[src/rtl/seq_detector_param.sv]
// -----------------------------------------------------------------------------
// seq_detector_param
//
// Parametrised serial sequence detector. Shifts qualified serial bits into a
// MAX_LEN-bit history and compares the newest `len` bits against a runtime
// programmable pattern using a masked compare. A match produces a registered
// one-cycle pulse on z, in the cycle after the completing bit is accepted.
// Overlapping and non-overlapping detection are both supported.
//
// Optional feature (compile-time macro SEQ_DET_COUNT_EN):
//   defined   -> match_cnt counts matches and saturates at 2^CNT_W-1
//   undefined -> no counter flops, match_cnt is tied to 0 (ports unchanged)
//
// Ports:
//   clk        in   1        clock, rising edge
//   rst        in   1        asynchronous active-high reset
//   clear      in   1        synchronous clear of history, fill, z, match_cnt
//   en         in   1        x carries a valid bit this cycle
//   x          in   1        serial input bit
//   pattern    in   MAX_LEN  pattern[len-1] = first bit, pattern[0] = last bit
//   len        in   LEN_W    active pattern length, valid 1..MAX_LEN
//   overlap    in   1        1 = overlapping, 0 = non-overlapping detection
//   z          out  1        registered match pulse
//   match_cnt  out  CNT_W    saturating match count (0 without the macro)
// -----------------------------------------------------------------------------
module seq_detector_param #(
   parameter int MAX_LEN = 8,
   parameter int LEN_W   = 4,
   parameter int CNT_W   = 8
) (
   input  logic               clk,
   input  logic               rst,
   input  logic               clear,
   input  logic               en,
   input  logic               x,
   input  logic [MAX_LEN-1:0] pattern,
   input  logic [LEN_W-1:0]   len,
   input  logic               overlap,
   output logic               z,
   output logic [CNT_W-1:0]   match_cnt
);

   // fill must represent 0..MAX_LEN inclusive
   localparam int FILL_W = $clog2(MAX_LEN + 1);
   localparam logic [FILL_W-1:0] FILL_MAX = FILL_W'(MAX_LEN);
   localparam logic [LEN_W-1:0]  LEN_MAX  = LEN_W'(MAX_LEN);

   logic [MAX_LEN-1:0] hist;
   logic [MAX_LEN-1:0] hist_n;
   logic [MAX_LEN-1:0] mask;
   logic [FILL_W-1:0]  fill;
   logic [FILL_W-1:0]  fill_n;
   logic [FILL_W-1:0]  fill_after;
   logic               len_ok;
   logic               fill_ok;
   logic               match;

   // Next history/fill and the masked compare against the programmed pattern.
   always_comb begin
      // NOTE: every signal driven here gets a default first, so no path can
      // leave one unassigned and infer a latch.
      hist_n     = {hist[MAX_LEN-2:0], x};
      fill_n     = (fill == FILL_MAX) ? fill : fill + 1'b1;
      len_ok     = (len != '0) && (len <= LEN_MAX);
      fill_ok    = 32'(fill_n) >= 32'(len);
      mask       = '0;
      for (int i = 0; i < MAX_LEN; i++) begin
         mask[i] = (LEN_W'(i) < len);
      end
      match      = en && len_ok && fill_ok && ((hist_n & mask) == (pattern & mask));
      // Non-overlapping mode forgets the bits that formed the match.
      fill_after = (match && !overlap) ? '0 : fill_n;
   end

`ifdef SEQ_DET_COUNT_EN
   localparam logic [CNT_W-1:0] CNT_MAX = '1;
   logic [CNT_W-1:0] cnt;
   assign match_cnt = cnt;
`else
   assign match_cnt = '0;
`endif

   // NOTE: sequential state uses non-blocking assignments only, so every
   // register samples the pre-edge values regardless of statement order.
   always_ff @(posedge clk or posedge rst) begin
      if (rst) begin
         hist <= '0;
         fill <= '0;
         z    <= 1'b0;
`ifdef SEQ_DET_COUNT_EN
         cnt  <= '0;
`endif
      end else if (clear) begin
         // The bit presented alongside clear is discarded.
         hist <= '0;
         fill <= '0;
         z    <= 1'b0;
`ifdef SEQ_DET_COUNT_EN
         cnt  <= '0;
`endif
      end else if (en) begin
         hist <= hist_n;
         fill <= fill_after;
         z    <= match;
`ifdef SEQ_DET_COUNT_EN
         if (match && (cnt != CNT_MAX)) begin
            cnt <= cnt + 1'b1;
         end
`endif
      end else begin
         // Idle cycle: history and fill hold, so gaps never break a partial match.
         z <= 1'b0;
      end
   end

endmodule
[config.mk]
export PLATFORM = ihp-sg13g2
export DESIGN_NAME = seq_detector_param
export DESIGN_NICKNAME = d
export VERILOG_FILES = /design/src/rtl/seq_detector_param.sv
export SDC_FILE = /design/constraint.sdc
export NUM_CORES = 1
export LEC_CHECK = 0
export BUFFER_PORTS_ARGS = -buffer_cell sg13g2_buf_2
export CAP_MARGIN = 25
export CORE_AREA = 18 18 81 84
export DETAILED_ROUTE_END_ITERATION = 7
export DIE_AREA = 0 0 99 102
export GPL_ROUTABILITY_DRIVEN = 0
export HOLD_SLACK_MARGIN = 0.03
export RECOVER_POWER = 25
export SYNTH_ARGS = -nofsm -noshare
export SYNTH_HDL_FRONTEND = slang
export SYNTH_SLANG_ARGS = --single-unit
[constraint.sdc]
create_clock -name clk -period 1.5 [get_ports clk]
set_input_delay 0 -clock clk [delete_from_list [all_inputs] [get_ports clk]]
set_output_delay 0 -clock clk [all_outputs]
set_load 0.01 [all_outputs]
* After elaboration in Yosys (flattened, before gate mapping)
Cells that the tools add are included.
** Word-level totals
- Latch bits :: 0
- Output and inout bits :: 9
- Register bits :: 12
- Memories :: 0
- Logic and storage cells :: 34
- Input bits :: 18
- Memory bits (writable) :: 0
- Memory bits (read-only) :: 0
** Operators by class
- Bitwise operators :: 2
- Add/subtract/negate cells :: 1
- Div/mod/pow operators :: 0
- Reduce and logical (&&, ||, !) cells :: 8
- Shift operators :: 0
- Magnitude comparators :: 10
- Multiplexer cells :: 8
- Multipliers :: 0
- Eq/ne operators :: 2
** Operators by type and width (number)
- bitwise AND 8 bit :: 2
- < comparator 3 x 4 -> 1 bit (first input constant) :: 4
- 2-to-1 mux 4 bit :: 4
- 2-to-1 mux 7 bit :: 2
- == test 8 bit :: 1
- < comparator 1 x 4 -> 1 bit (first input constant) :: 2
- < comparator 2 x 4 -> 1 bit (first input constant) :: 2
- logical AND 1 bit :: 5
- adder 4 x 1 -> 4 bit (second input constant) :: 1
- == test 4 bit (second input constant) :: 1
- greater-or-equal comparator 4 bit :: 1
- <= comparator 4 bit (second input constant) :: 1
- nonzero test 4 bit :: 1
- 2-to-1 mux 1 bit :: 2
- nonzero test 2 bit :: 1
- logical NOT 1 bit :: 1

* Logic depth before layout (Yosys ltp)
Gate-level depths: netlist of the first run.
- Depth in word-level cells :: 9
- Depth in mapped cells :: 6
- Depth with buffers taken out :: 6

* Worst setup path before layout of the first run
Ideal clock, no wire load.
- Path type :: reg2reg
- From :: reg fill[0]
- To :: reg fill[1]
- Buffers on the path :: 0
- Cell stages (with the launch flop) :: 7
- Arrival :: 0.891 ns
- Path slack :: 0.483 ns
- Library setup time :: 0.126 ns
- Cell sequence :: dfrbpq_1 -> nand3_1 -> xor2_1 -> nor3_1 -> nor2b_1 -> nor4_2 -> nor3_1
** Between the ends
- Longest elaborated chain between the ends :: 9
** RTL lines
- start: declaration :: line 51 : logic [FILL_W-1:0] fill;
- start signal: assignment :: line 103 : fill <= fill_after;
- adder 4 x 1 -> 4 bit / == test 4 bit (equally long branches) :: line 63 : fill_n = (fill == FILL_MAX) ? fill : fill + 1'b1;
- 2-to-1 mux 4 bit * :: line 63
- greater-or-equal comparator 4 bit :: line 65 : fill_ok = 32'(fill_n) >= 32'(len);
- logical AND 1 bit (2 in a row) :: line 70 : match = en && len_ok && fill_ok && ((hist_n & mask) == (pattern & mask));
- logical AND 1 bit :: line 72 : fill_after = (match && !overlap) ? '0 : fill_n;
- 2-to-1 mux 4 bit * :: line 72
- 2-to-1 mux 4 bit * :: line 101 : end else if (en) begin
- 2-to-1 mux 4 bit * :: line 93 : end else if (clear) begin
Mark *: on every way between the ends. The rest lies on a longest branch, timed or not. The select of a mux whose other input is x is not followed.
A chain may end at the register's enable or synchronous reset.

* Worst setup path after layout of the first run
- From :: reg fill[0]
- To :: reg fill[2]
Same word-level chain as after synthesis.

==> summary.txt, run 1 <==
Global route
  • Vias in the first global route: around 800
  • First-pass GRT wire length: 4.73 mm
  • Pin count of the biggest net entering global routing: 9
  • Total gr overflow: 0
  • Tot GR Track Use: under 10%
  • Initial antenna violation count: 0

Power and ir drop
  • Share of total power in combinational logic: approximately 14%
  • P_leak: between 100 and 150 nW
  • Sequential power share: 69.3%
  • Switching Share: 19.4%
  • Internal power: 0.000518 W
  • Clk network pwr share: 16.9%
  • Pwr/cell area: 369 mW/mm^2
  • Max VDD drop: 0.00255 V
  • P_sw: 0.000125 W
  • Total power: around 0.00064 W

Floorplan
  • Die Ht: a little over 100 um
  • Chip width: 99 um
  • Rows: 17
  • Core area: approximately 0.0040 mm^2
  • TAP cells: 0
  • Num ports: 27
  • Initial core utilization: 37.6%
  • Die Footprint: 0.0101 mm^2

Clock network
  • Total CTS buffers: 3
  • Post-CTS Resized: 0
  • Clock Path Buffers: 2
  • Clk sink count: 12
  • Total number of H-tree levels: 1
  • TritonCTS clock tree: done
  • Worst skew pair latency: 0.17 ns
  • Root Buffer Master: buf_2
  • Clock slew at reported path FFs: roughly 0.07 ns

Timing
  • Max-fanout violation count: 0
  • Final hold slack: between 0.04 and 0.05 ns
  • Final setup fails: 0
  • Layout Skew: 0.00648 ns
  • Post-route clock period utilization: between 70% and 80%
  • Max-slew headroom: around nine tenths
  • RSZ-0062 raised after global routing: false
  • Period minus WS final: between 1 and 1.5 ns
  • Highest Clock Rate: 855 MHz
  • Pins over their slew limit: 0
  • Hold Fails Final Rpt: 0
  • Worst-Margin Slew: 0.229 ns
  • Setup TNS: 0 ns

Synth
  • Main area contributors after synthesis: dfrbpq_1 (39%), xor2_1 (8.7%), nand2_1 (8.2%)
  • Synthesized netlist cell count: 112
  • Post-synthesis register bit count: 12
  • Register area share after synthesis: 38.9%
  • Synth top area share: approximately 39%
  • Yosys warning total: 1
  • Synth cell types: 23
  • Mapped Area: 0.00151 mm^2
  • Largest area contributor in the netlist: dfrbpq_1
  • Syn Area/Cell: 13.5 um^2

Setup path
  • R2r startpoint: fill[0]
  • CP Capture Type: register
  • WS Path Type: reg -> reg
  • Worst Path Required: 1.54 ns
  • R2R Path End: fill[2]
  • Critical path origin: fill[0]
  • R2R setup slack: 0.33 ns
  • Critical Path Start Type: register
  • Worst Path Max Fanout: 8
  • Worst EP arrival: roughly 1.2 ns
  • Path depth of the worst reg2reg path: 6
  • Setup crit end: fill[2]

Route
  • Remaining DRCs: 0
  • Routed WL: 2.93 mm
  • Iter 0 DRT Violations: 43
  • Wire length on Metal2: 1.57 mm
  • Wire per inst: 21.5 um
  • Vias: 796
  • DR pass1 iterations: 4
  • Metal4 WL post-DR: about 58 um
  • DRT antenna net count: 0
  • Metal3 WL: 1.30 mm
  • Vias per cell: a little under 6

Run status
  • Status: finished clean

Hold path
  • Hold Crit Class: in -> reg

Layout
  • Most frequent cells in the layout: buf_2 (21), nand2_1 (17), dfrbpq_1 (12), o21ai_1 (11), a21oi_1 (10)
  • Share of layout cells above drive strength 1: 16.2%
  • Design area: 0.00174 mm^2
  • Net count, final: 156
  • Fillers: ~270
  • # diodes: 0
  • Layout area overhead: 15.3%
  • Commonest non-fill, non-tap cell in the layout: buf_2

Place
  • Post-DP HPWL: 2.39 mm
  • Placed cell area: 0.00168 mm^2
  • Port-buffer cells: 18

Run
  • Max-Cap Viols: 0
power groups by stage:
stage	combinational [W]	sequential [W]	clock, W
3_5_place_dp	0.0000845	0.000454	0
6_report	0.0000888	0.000445	0.000109
5_1_grt	0.000100	0.000445	0.000120
2_1_floorplan	0.0000562	0.000452	0
4_1_cts	0.0000882	0.000445	0.000109
3_3_place_gp	0.0000842	0.000454	0
worst min path at each step:
stage / start / cells after the start / endpoint
after floorplan: x / 2 / hist[0]
after global placement: clear / 2 / fill[2]
after detailed placement: clear / 2 / fill[2]
after CTS: en / 3 / hist[6]
after global routing: en / 3 / hist[6]
final: en / 3 / hist[6]
per-layer routing:
metal | share of wire [%] | up-vias | global-route usage (%)
Metal1 | - | 422 | -
Metal2 | 54 | 356 | 11.1
Metal3 | 44 | 18 | 6.50
Metal4 | 2.0 | 0 | 0
Metal5 | 0 | - | 0
repair_timing:
item	4_1_cts	5_1_grt
hold buffers	2	0
setup endpoints to repair	0	0
setup buffers	0	0
hold endpoints to repair	4	0
area by class of cell:
type                       instances  area (um^2)  area share (%)
tie                                8         58.1            3.34
inverter                           5         27.2            1.56
clock buffer                       3         27.2            1.56
timing repair buffer              25          232            13.3
sequential                        12          588            33.8
multi-input combinational         83          807            46.4
sequential cells by signal (all words and copies together), names as in the netlist:
register  cells
hist          7
fill          4
z             1
critical path: stages (launching register included):
cell and delay, ns:
dfrbpq_1 0.27, nand3_1 0.12, xor2_1 0.20, nand3b_1 0.13, o21ai_1 0.16, nor4_2 0.08, nor3_1 0.10
kinds of logic (layout without fill, tap and decap cells):
kind of cell / count (synthesis) / count (layout) / synth area share (%)
XOR/XNOR: 9 / 9 / 8.65
buffers and inverters: 16 / 33 / 7.09
other: 1 / 8 / 0.481
AND/OR/NAND/NOR: 50 / 50 / 29.7
AO/OA/AOI/OAI: 24 / 24 / 15.1
flip-flops: 12 / 12 / 38.9
Yosys cell counts:
cell      number
dfrbpq_1      12
or2_1          2
nand3b_1       3
nand3_1        1
nand4_1        3
and2_1         1
xor2_1         9
and3_1         1
nand2_1       17
a21o_1         1
a221oi_1       1
o21ai_1       11
nor4_1         2
nor3_1         5
nor4_2         1
tielo          1
buf_1         11
inv_1          5
a22oi_1        1
a21oi_1       10
nor2_1         6
nor2b_1        4
nand2b_1       4
through the flow:
stage,cells,utilization (%),setup slack (ns)
3_5_place_dp,131,41.9,0.359
2_1_floorplan,119,-,0.483
5_1_grt,136,43.4,0.201
4_1_cts,136,43.4,0.330
3_3_place_gp,131,41.9,0.402
6_report,136,43.4,0.330
Power figures use the tool's default switching activity.
==> run 2, diff against run 1 <==
==> constraint.sdc (replaced) <==
create_clock -name clk -period 1.1 [get_ports clk]
set_input_delay 0 -clock clk [delete_from_list [all_inputs] [get_ports clk]]
set_output_delay 0 -clock clk [all_outputs]
set_load 0.01 [all_outputs]
==> run 2 against run 1 <==
Final area rose by 4.5%. Wire length rose by 7.3%. First-iteration DRC count rose by 7.0%. Hold slack improved by 0.0084 ns. Combinational power rose by 51%. Critical path depth did not move. Utilization rose by 1.9 points. Clock-buffer cell count did not move. Cell count rose by 5.9%. Global-route usage rose by 0.18 points. Clock skew fell by 0.0023 ns. Clock power rose by 32%. Critical endpoint is now fill[1].
==> summary.txt, run 2 (same netlist as run 1, synthesis figures left out) <==
Setup path
  • Cells along the critical path: xor2_1, nor2_1, nand4_1, a21o_1, nor4_2, nor3_1
  • WS Path Type: reg -> reg
  • CP Capture Type: register
  • R2R setup slack: 0.002 ns (-0.33 ns)
  • Critical Path Slowest Stage Cell: dfrbpq_1
  • Max stage delay on crit path: 0.21 ns (-0.06 ns)
  • R2R Path End: fill[1]
  • Path depth of the worst reg2reg path: 6 (unchanged)
  • Worst Path Max Fanout: 3 (-5)
  • Critical path origin: hist[2]
  • Worst Path Required: 1.15 ns (-0.39 ns)
  • Critical Path Start Type: register
  • Setup crit end: fill[1]
  • R2r startpoint: hist[2]
  • Worst EP arrival: 1.15 ns (-0.06 ns)

Route
  • DRT antenna net count: 0 (unchanged)
  • Iter 0 DRT Violations: 46 (+7.0%)
  • Routed WL: 3.14 mm (+7.3%)
  • Remaining DRCs: 0 (unchanged)
  • Metal4 WL post-DR: 94 um (+62%)
  • Vias: 858 (+7.8%)
  • Vias per cell: 5.96 (+1.8%)
  • DR pass1 iterations: 4 (unchanged)
  • Metal3 WL: 1.37 mm (+5.0%)
  • Wire per inst: 21.8 um (+1.3%)
  • Wire length on Metal2: 1.67 mm (+6.7%)

Hold path
  • Hold Crit Class: in -> reg

Timing
  • Highest Clock Rate: 911 MHz (+6.5%)
  • Final WS setup: 0.00203 ns (-0.328 ns)
  • Final setup fails: 0 (unchanged)
  • Max-fanout violation count: 0 (unchanged)
  • Pins over their slew limit: 0 (unchanged)
  • Final hold slack: 0.0500 ns (+0.00838 ns)
  • Layout Skew: 0.00414 ns (-0.00234 ns)
  • Hold Fails Final Rpt: 0 (unchanged)
  • Worst-Margin Slew: 0.226 ns (-0.00230 ns)
  • RSZ-0062 raised after global routing: true
  • Post-route clock period utilization: 99.8% (+22 points)
  • Period minus WS final: 1.10 ns (-0.0718 ns)
  • Max-slew headroom: 91.0% (+0.092 points)

Layout
  • Max reg flops: 7 (unchanged)
  • Layout area overhead: 20.4%
  • Fillers: 263 (-0.75%)
  • Footprint of the multi-input gates: 818 um^2 (+1.3%)
  • Net count, final: 164 (+5.1%)
  • Commonest non-fill, non-tap cell in the layout: buf_2
  • # diodes: 0 (unchanged)
  • Share of layout cells above drive strength 1: 20.1% (+4.0 points)
  • Design area: 0.00182 mm^2 (+4.5%)
  • Largest Register: hist
  • Sequential cell area: 595 um^2 (+1.2%)
  • Biggest regs: hist (7), fill (4), z (1)
  • Most frequent cells in the layout: buf_2 (22), nand2_1 (17), buf_1 (12), o21ai_1 (11), a21oi_1 (10)

Clock network
  • Clk sink count: 12 (unchanged)
  • Clock slew at reported path FFs: 0.07 ns (about the same)
  • Total number of H-tree levels: 1 (unchanged)
  • Total CTS buffers: 3 (unchanged)
  • Root Buffer Master: buf_2
  • Worst skew pair latency: 0.17 ns (about the same)
  • Clock Path Buffers: 2 (unchanged)
  • TritonCTS clock tree: done

Power and ir drop
  • P_leak: 142 nW (-2.3%)
  • Max VDD drop: 0.00440 V (+73%)
  • Pwr/cell area: 488 mW/mm^2 (+32%)

Place
  • Pre-CTS worst setup slack: -0.0135 ns (-0.372 ns)
  • Post-DP HPWL: 2.45 mm (+2.6%)
  • Port-buffer cells: 18 (unchanged)
  • Placed cell area: 0.00170 mm^2 (+0.97%)

Global route
  • Pin count of the biggest net entering global routing: 9 (unchanged)
  • Initial antenna violation count: 0 (unchanged)
  • Tot GR Track Use: 4.46% (+0.18 points)
  • Vias in the first global route: 843 (+5.0%)
  • Total gr overflow: 0 (unchanged)
  • First-pass GRT wire length: 4.91 mm (+3.8%)

Floorplan
  • Chip width: 99 um (unchanged)
  • TAP cells: 0 (unchanged)
  • Initial core utilization: 37.6% (unchanged)
  • Die Ht: 102 um (unchanged)
  • Core area: 0.00401 mm^2 (unchanged)
  • Die Footprint: 0.0101 mm^2 (unchanged)
  • Num ports: 27 (unchanged)
  • Rows: 17 (unchanged)

Run
  • Max-Cap Viols: 0 (unchanged)

Run status
  • Status: finished clean
-- run 2: how the worst min path moves through the flow --
stage / start / slack (ns) / cells past startpoint / endpoint
3_3_place_gp: clear / 0.15 / 2 / fill[2]
3_5_place_dp: clear / 0.16 / 2 / fill[2]
2_1_floorplan: x / 0.11 / 2 / hist[0]
6_report: en / 0.05 / 3 / hist[4]
5_1_grt: overlap / 0.06 / 3 / fill[0]
4_1_cts: en / 0.05 / 3 / hist[4]
-- run 2: where the power goes --
group	internal, W	switching (W)
Clock	0.0000547	0.0000892
Sequential	0.000601	0.00000705
Combinational	0.0000591	0.0000749
Total	0.000715	0.000171
-- run 2: what timing repair did --
action,4_1_cts,5_1_grt
pin swaps,1,11
resized for setup,2,5
hold buffers,2,0
endpoints found under the setup margin,3,5
endpoints found under the hold margin,3,0
setup buffers,1,5
-- run 2: layout make-up --
cell class | instances | share of cell area [%]
Clock buffer | 3 | 1.50
Inverter | 5 | 1.50
Timing Repair Buffer | 33 | 16.1
Multi-Input combinational cell | 83 | 45.0
Sequential cell | 12 | 32.7
Tie cell | 8 | 3.19
-- run 2: metal layers --
metal / vias to the layer above / track usage [%] / share of wire [%]
Metal3: 28 / 6.80 / 44
Metal2: 391 / 11.5 / 53
Metal5: - / 0 / 0.22
Metal4: 2 / 0 / 3.0
Metal1: 437 / - / -
-- run 2: per-stage QoR --
step | setup TNS, ns | power, W | instances | util [%]
after floorplan | 0 | 0.000694 | 119 | -
after global placement | 0 | 0.000736 | 133 | 42.3
after detailed placement | -0.0247 | 0.000738 | 133 | 42.3
after CTS | 0 | 0.000880 | 139 | 44.1
after global routing | -0.122 | 0.000921 | 144 | 45.3
final | 0 | 0.000886 | 144 | 45.3
-- run 2: critical path: cells and delay by family, from the launching register on --
| family | cells | cell delay [ns] |
|---|---|---|
| AOI/OAI and AO/OA | 1 | 0.18 |
| xor gates and xnor gates | 1 | 0.11 |
| DFF | 1 | 0.21 |
| and+or+nand+nor | 4 | 0.49 |
==> run 3, diff against run 2 <==
--- a/config.mk
+++ b/config.mk
@@ -7,12 +7,13 @@
 export LEC_CHECK = 0
 export BUFFER_PORTS_ARGS = -buffer_cell sg13g2_buf_2
 export CAP_MARGIN = 25
-export CORE_AREA = 18 18 81 84
+export CORE_AREA = 22 22 85 88
 export DETAILED_ROUTE_END_ITERATION = 7
-export DIE_AREA = 0 0 99 102
+export DIE_AREA = 0 0 107 110
 export GPL_ROUTABILITY_DRIVEN = 0
 export HOLD_SLACK_MARGIN = 0.03
 export RECOVER_POWER = 25
+export SLEW_MARGIN = 0
 export SYNTH_ARGS = -nofsm -noshare
 export SYNTH_HDL_FRONTEND = slang
 export SYNTH_SLANG_ARGS = --single-unit
==> run 3 against run 2 <==
Die area increased by 17%. Setup slack improved by 0.023 ns. Clock skew decreased by 0.0015 ns. Utilization about the same. Critical path depth unchanged. Wire length increased by 2.9%. Power about the same. Clock-buffer cell count unchanged. Maximum frequency increased by 2.1%. Combinational power about the same. First-iteration DRC count decreased by 13%. Critical endpoint unchanged. Highest routed layer is now Metal4.
==> summary.txt, run 3 (same netlist as run 1, synthesis figures left out) <==
Run status
  • Status: finished clean

Timing
  • Hold Fails Final Rpt: 0 (unchanged)
  • Max-fanout violation count: 0 (unchanged)
  • Pins over their slew limit: 0 (unchanged)
  • RSZ-0062 raised after global routing: true
  • Final setup fails: 0 (unchanged)
  • Worst-Margin Slew: 0.225 ns (-0.00114 ns)
  • Max-slew headroom: 91.0% (about the same)
  • Highest Clock Rate: 930 MHz (+2.1%)
  • Post-route clock period utilization: 97.7% (-2.1 points)
  • Period minus WS final: 1.07 ns (-0.0231 ns)
  • Layout Skew: 0.00259 ns (-0.00155 ns)
  • Final WS setup: 0.0251 ns (+0.0231 ns)
  • Final hold slack: 0.0557 ns (+0.00565 ns)

Route
  • Metal3 WL: 1.36 mm (-0.22%)
  • Wire length on Metal2: 1.78 mm (+6.5%)
  • Routed WL: 3.23 mm (+2.9%)
  • DR pass1 iterations: 4 (unchanged)
  • Vias: 833 (-2.9%)
  • Iter 0 DRT Violations: 40 (-13%)
  • Wire per inst: 22.3 um (+2.2%)
  • Vias per cell: 5.74 (-3.6%)
  • Metal4 WL post-DR: 86 um (-8.5%)
  • DRT antenna net count: 0 (unchanged)
  • Remaining DRCs: 0 (unchanged)

Setup path
  • CP Capture Type: register
  • Critical Path Start Type: register
  • Worst Path Required: 1.15 ns (about the same)
  • WS Path Type: reg -> reg
  • Worst EP arrival: 1.12 ns (-0.03 ns)
  • Worst Path Max Fanout: 6 (+3)

Floorplan
  • Chip width: 107 um (+8.1%)
  • Initial core utilization: 37.4% (-0.29 points)
  • Rows: 17 (unchanged)
  • Die Footprint: 0.0118 mm^2 (+17%)
  • Num ports: 27 (unchanged)
  • Die Ht: 110 um (+7.8%)
  • TAP cells: 0 (unchanged)
  • Core area: 0.00404 mm^2 (+0.77%)

Power and ir drop
  • Total power: 0.000886 W (about the same)
  • Sequential power share: 68.8% (+0.2 points)
  • Max VDD drop: 0.00810 V (+84%)
  • Switching Share: 19.3% (-0.035 points)
  • Internal power: 0.000715 W (about the same)
  • Clk network pwr share: 16.3% (about the same)
  • P_sw: 0.000171 W (-0.24%)
  • Pwr/cell area: 484 mW/mm^2 (-0.75%)
  • Share of total power in combinational logic: 15.0% (about the same)
  • P_leak: 144 nW (+1.8%)

Layout
  • Design area: 0.00183 mm^2 (+0.70%)
  • Layout area overhead: 21.3%
  • Commonest non-fill, non-tap cell in the layout: buf_2
  • Largest Register: hist
  • # diodes: 0 (unchanged)
  • Share of layout cells above drive strength 1: 20.0% (-0.14 points)
  • Biggest regs: hist (7), fill (4), z (1)
  • Max reg flops: 7 (unchanged)
  • Net count, final: 165 (+0.61%)
  • Most frequent cells in the layout: buf_2 (21), nand2_1 (17), buf_1 (14), o21ai_1 (11), a21oi_1 (10)

Clock network
  • Clock Path Buffers: 2 (unchanged)
  • Clk sink count: 12 (unchanged)
  • Total CTS buffers: 3 (unchanged)
  • Total number of H-tree levels: 1 (unchanged)
  • TritonCTS clock tree: done
  • Root Buffer Master: buf_2
  • Clock slew at reported path FFs: 0.07 ns (about the same)
  • Worst skew pair latency: 0.17 ns (about the same)

Global route
  • Vias in the first global route: 794 (-5.8%)
  • Pin count of the biggest net entering global routing: 9 (unchanged)
  • Initial antenna violation count: 0 (unchanged)
  • First-pass GRT wire length: 5.08 mm (+3.4%)
  • Tot GR Track Use: 4.02% (-0.45 points)
  • Total gr overflow: 0 (unchanged)

Hold path
  • Hold Crit Class: in -> reg

Place
  • Post-DP HPWL: 2.50 mm (+1.9%)
  • Pre-CTS worst setup slack: -0.00460 ns (+0.00894 ns)
  • Placed cell area: 0.00169 mm^2 (-0.11%)
  • Port-buffer cells: 18 (unchanged)

Run
  • Max-Cap Viols: 0 (unchanged)
[run 3: power by group through the flow]
stage          registers, W   logic, W  clock network (W)
4_1_cts            0.000608   0.000125           0.000148
2_1_floorplan      0.000617  0.0000767                  0
3_3_place_gp       0.000618   0.000117                  0
3_5_place_dp       0.000619   0.000118                  0
6_report           0.000609   0.000133           0.000144
5_1_grt            0.000608   0.000149           0.000165
[run 3: routing by layer]
metal / share of wire, % / vias to the layer above / GRT usage [%]
Metal5: 0 / - / 0
Metal4: 2.7 / 0 / 0
Metal3: 42 / 20 / 5.41
Metal2: 55 / 373 / 11.3
Metal1: - / 440 / -
[run 3: path summary, 6_finish.rpt]
check | start | endpoint | slack [ns] | cells past startpoint
max | fill[1] | fill[1] | 0.03 | 6
min | overlap | fill[0] | 0.06 | 3
max reg2reg | fill[1] | fill[1] | 0.03 | 6
min reg2reg | hist[6] | hist[6] | 0.32 | 2
max in group asynchronous | rst | fill[3] | 0.69 | 3
min in group asynchronous | rst | hist[2] | 0.11 | 2
[run 3: layout make-up]
| type | instances | area [um^2] |
|---|---|---|
| multi-input combinational | 83 | 826 |
| fill | 255 | 2210 |
| timing repair buffer | 34 | 298 |
| clock buffer | 3 | 27.2 |
| inverter | 5 | 27.2 |
| tie | 8 | 58.1 |
| sequential | 12 | 595 |
[run 3: worst max-delay path, cell delays in order (launching register included)]
cell,delay (ns)
dfrbpq_2,0.22
nand3_1,0.10
xor2_1,0.18
nand3b_1,0.13
o21ai_1,0.15
nor4_2,0.08
nor3_1,0.09
[run 3: per-stage QoR]
stage	setup TNS [ns]	util, %	std cells
global placement	0	41.9	133
finish	0	45.3	145
detailed placement	-0.00460	41.9	133
global route	-0.115	45.3	145
floorplan	0	-	119
CTS	0	43.9	140
[run 3: repair_timing]
item | in CTS | in global routing
gates resized for setup | 3 | 4
hold endpoints to repair | 4 | 0
setup buffers | 2 | 6
hold buffers | 2 | 0
setup endpoints to repair | 1 | 4
pin swaps | 1 | 8
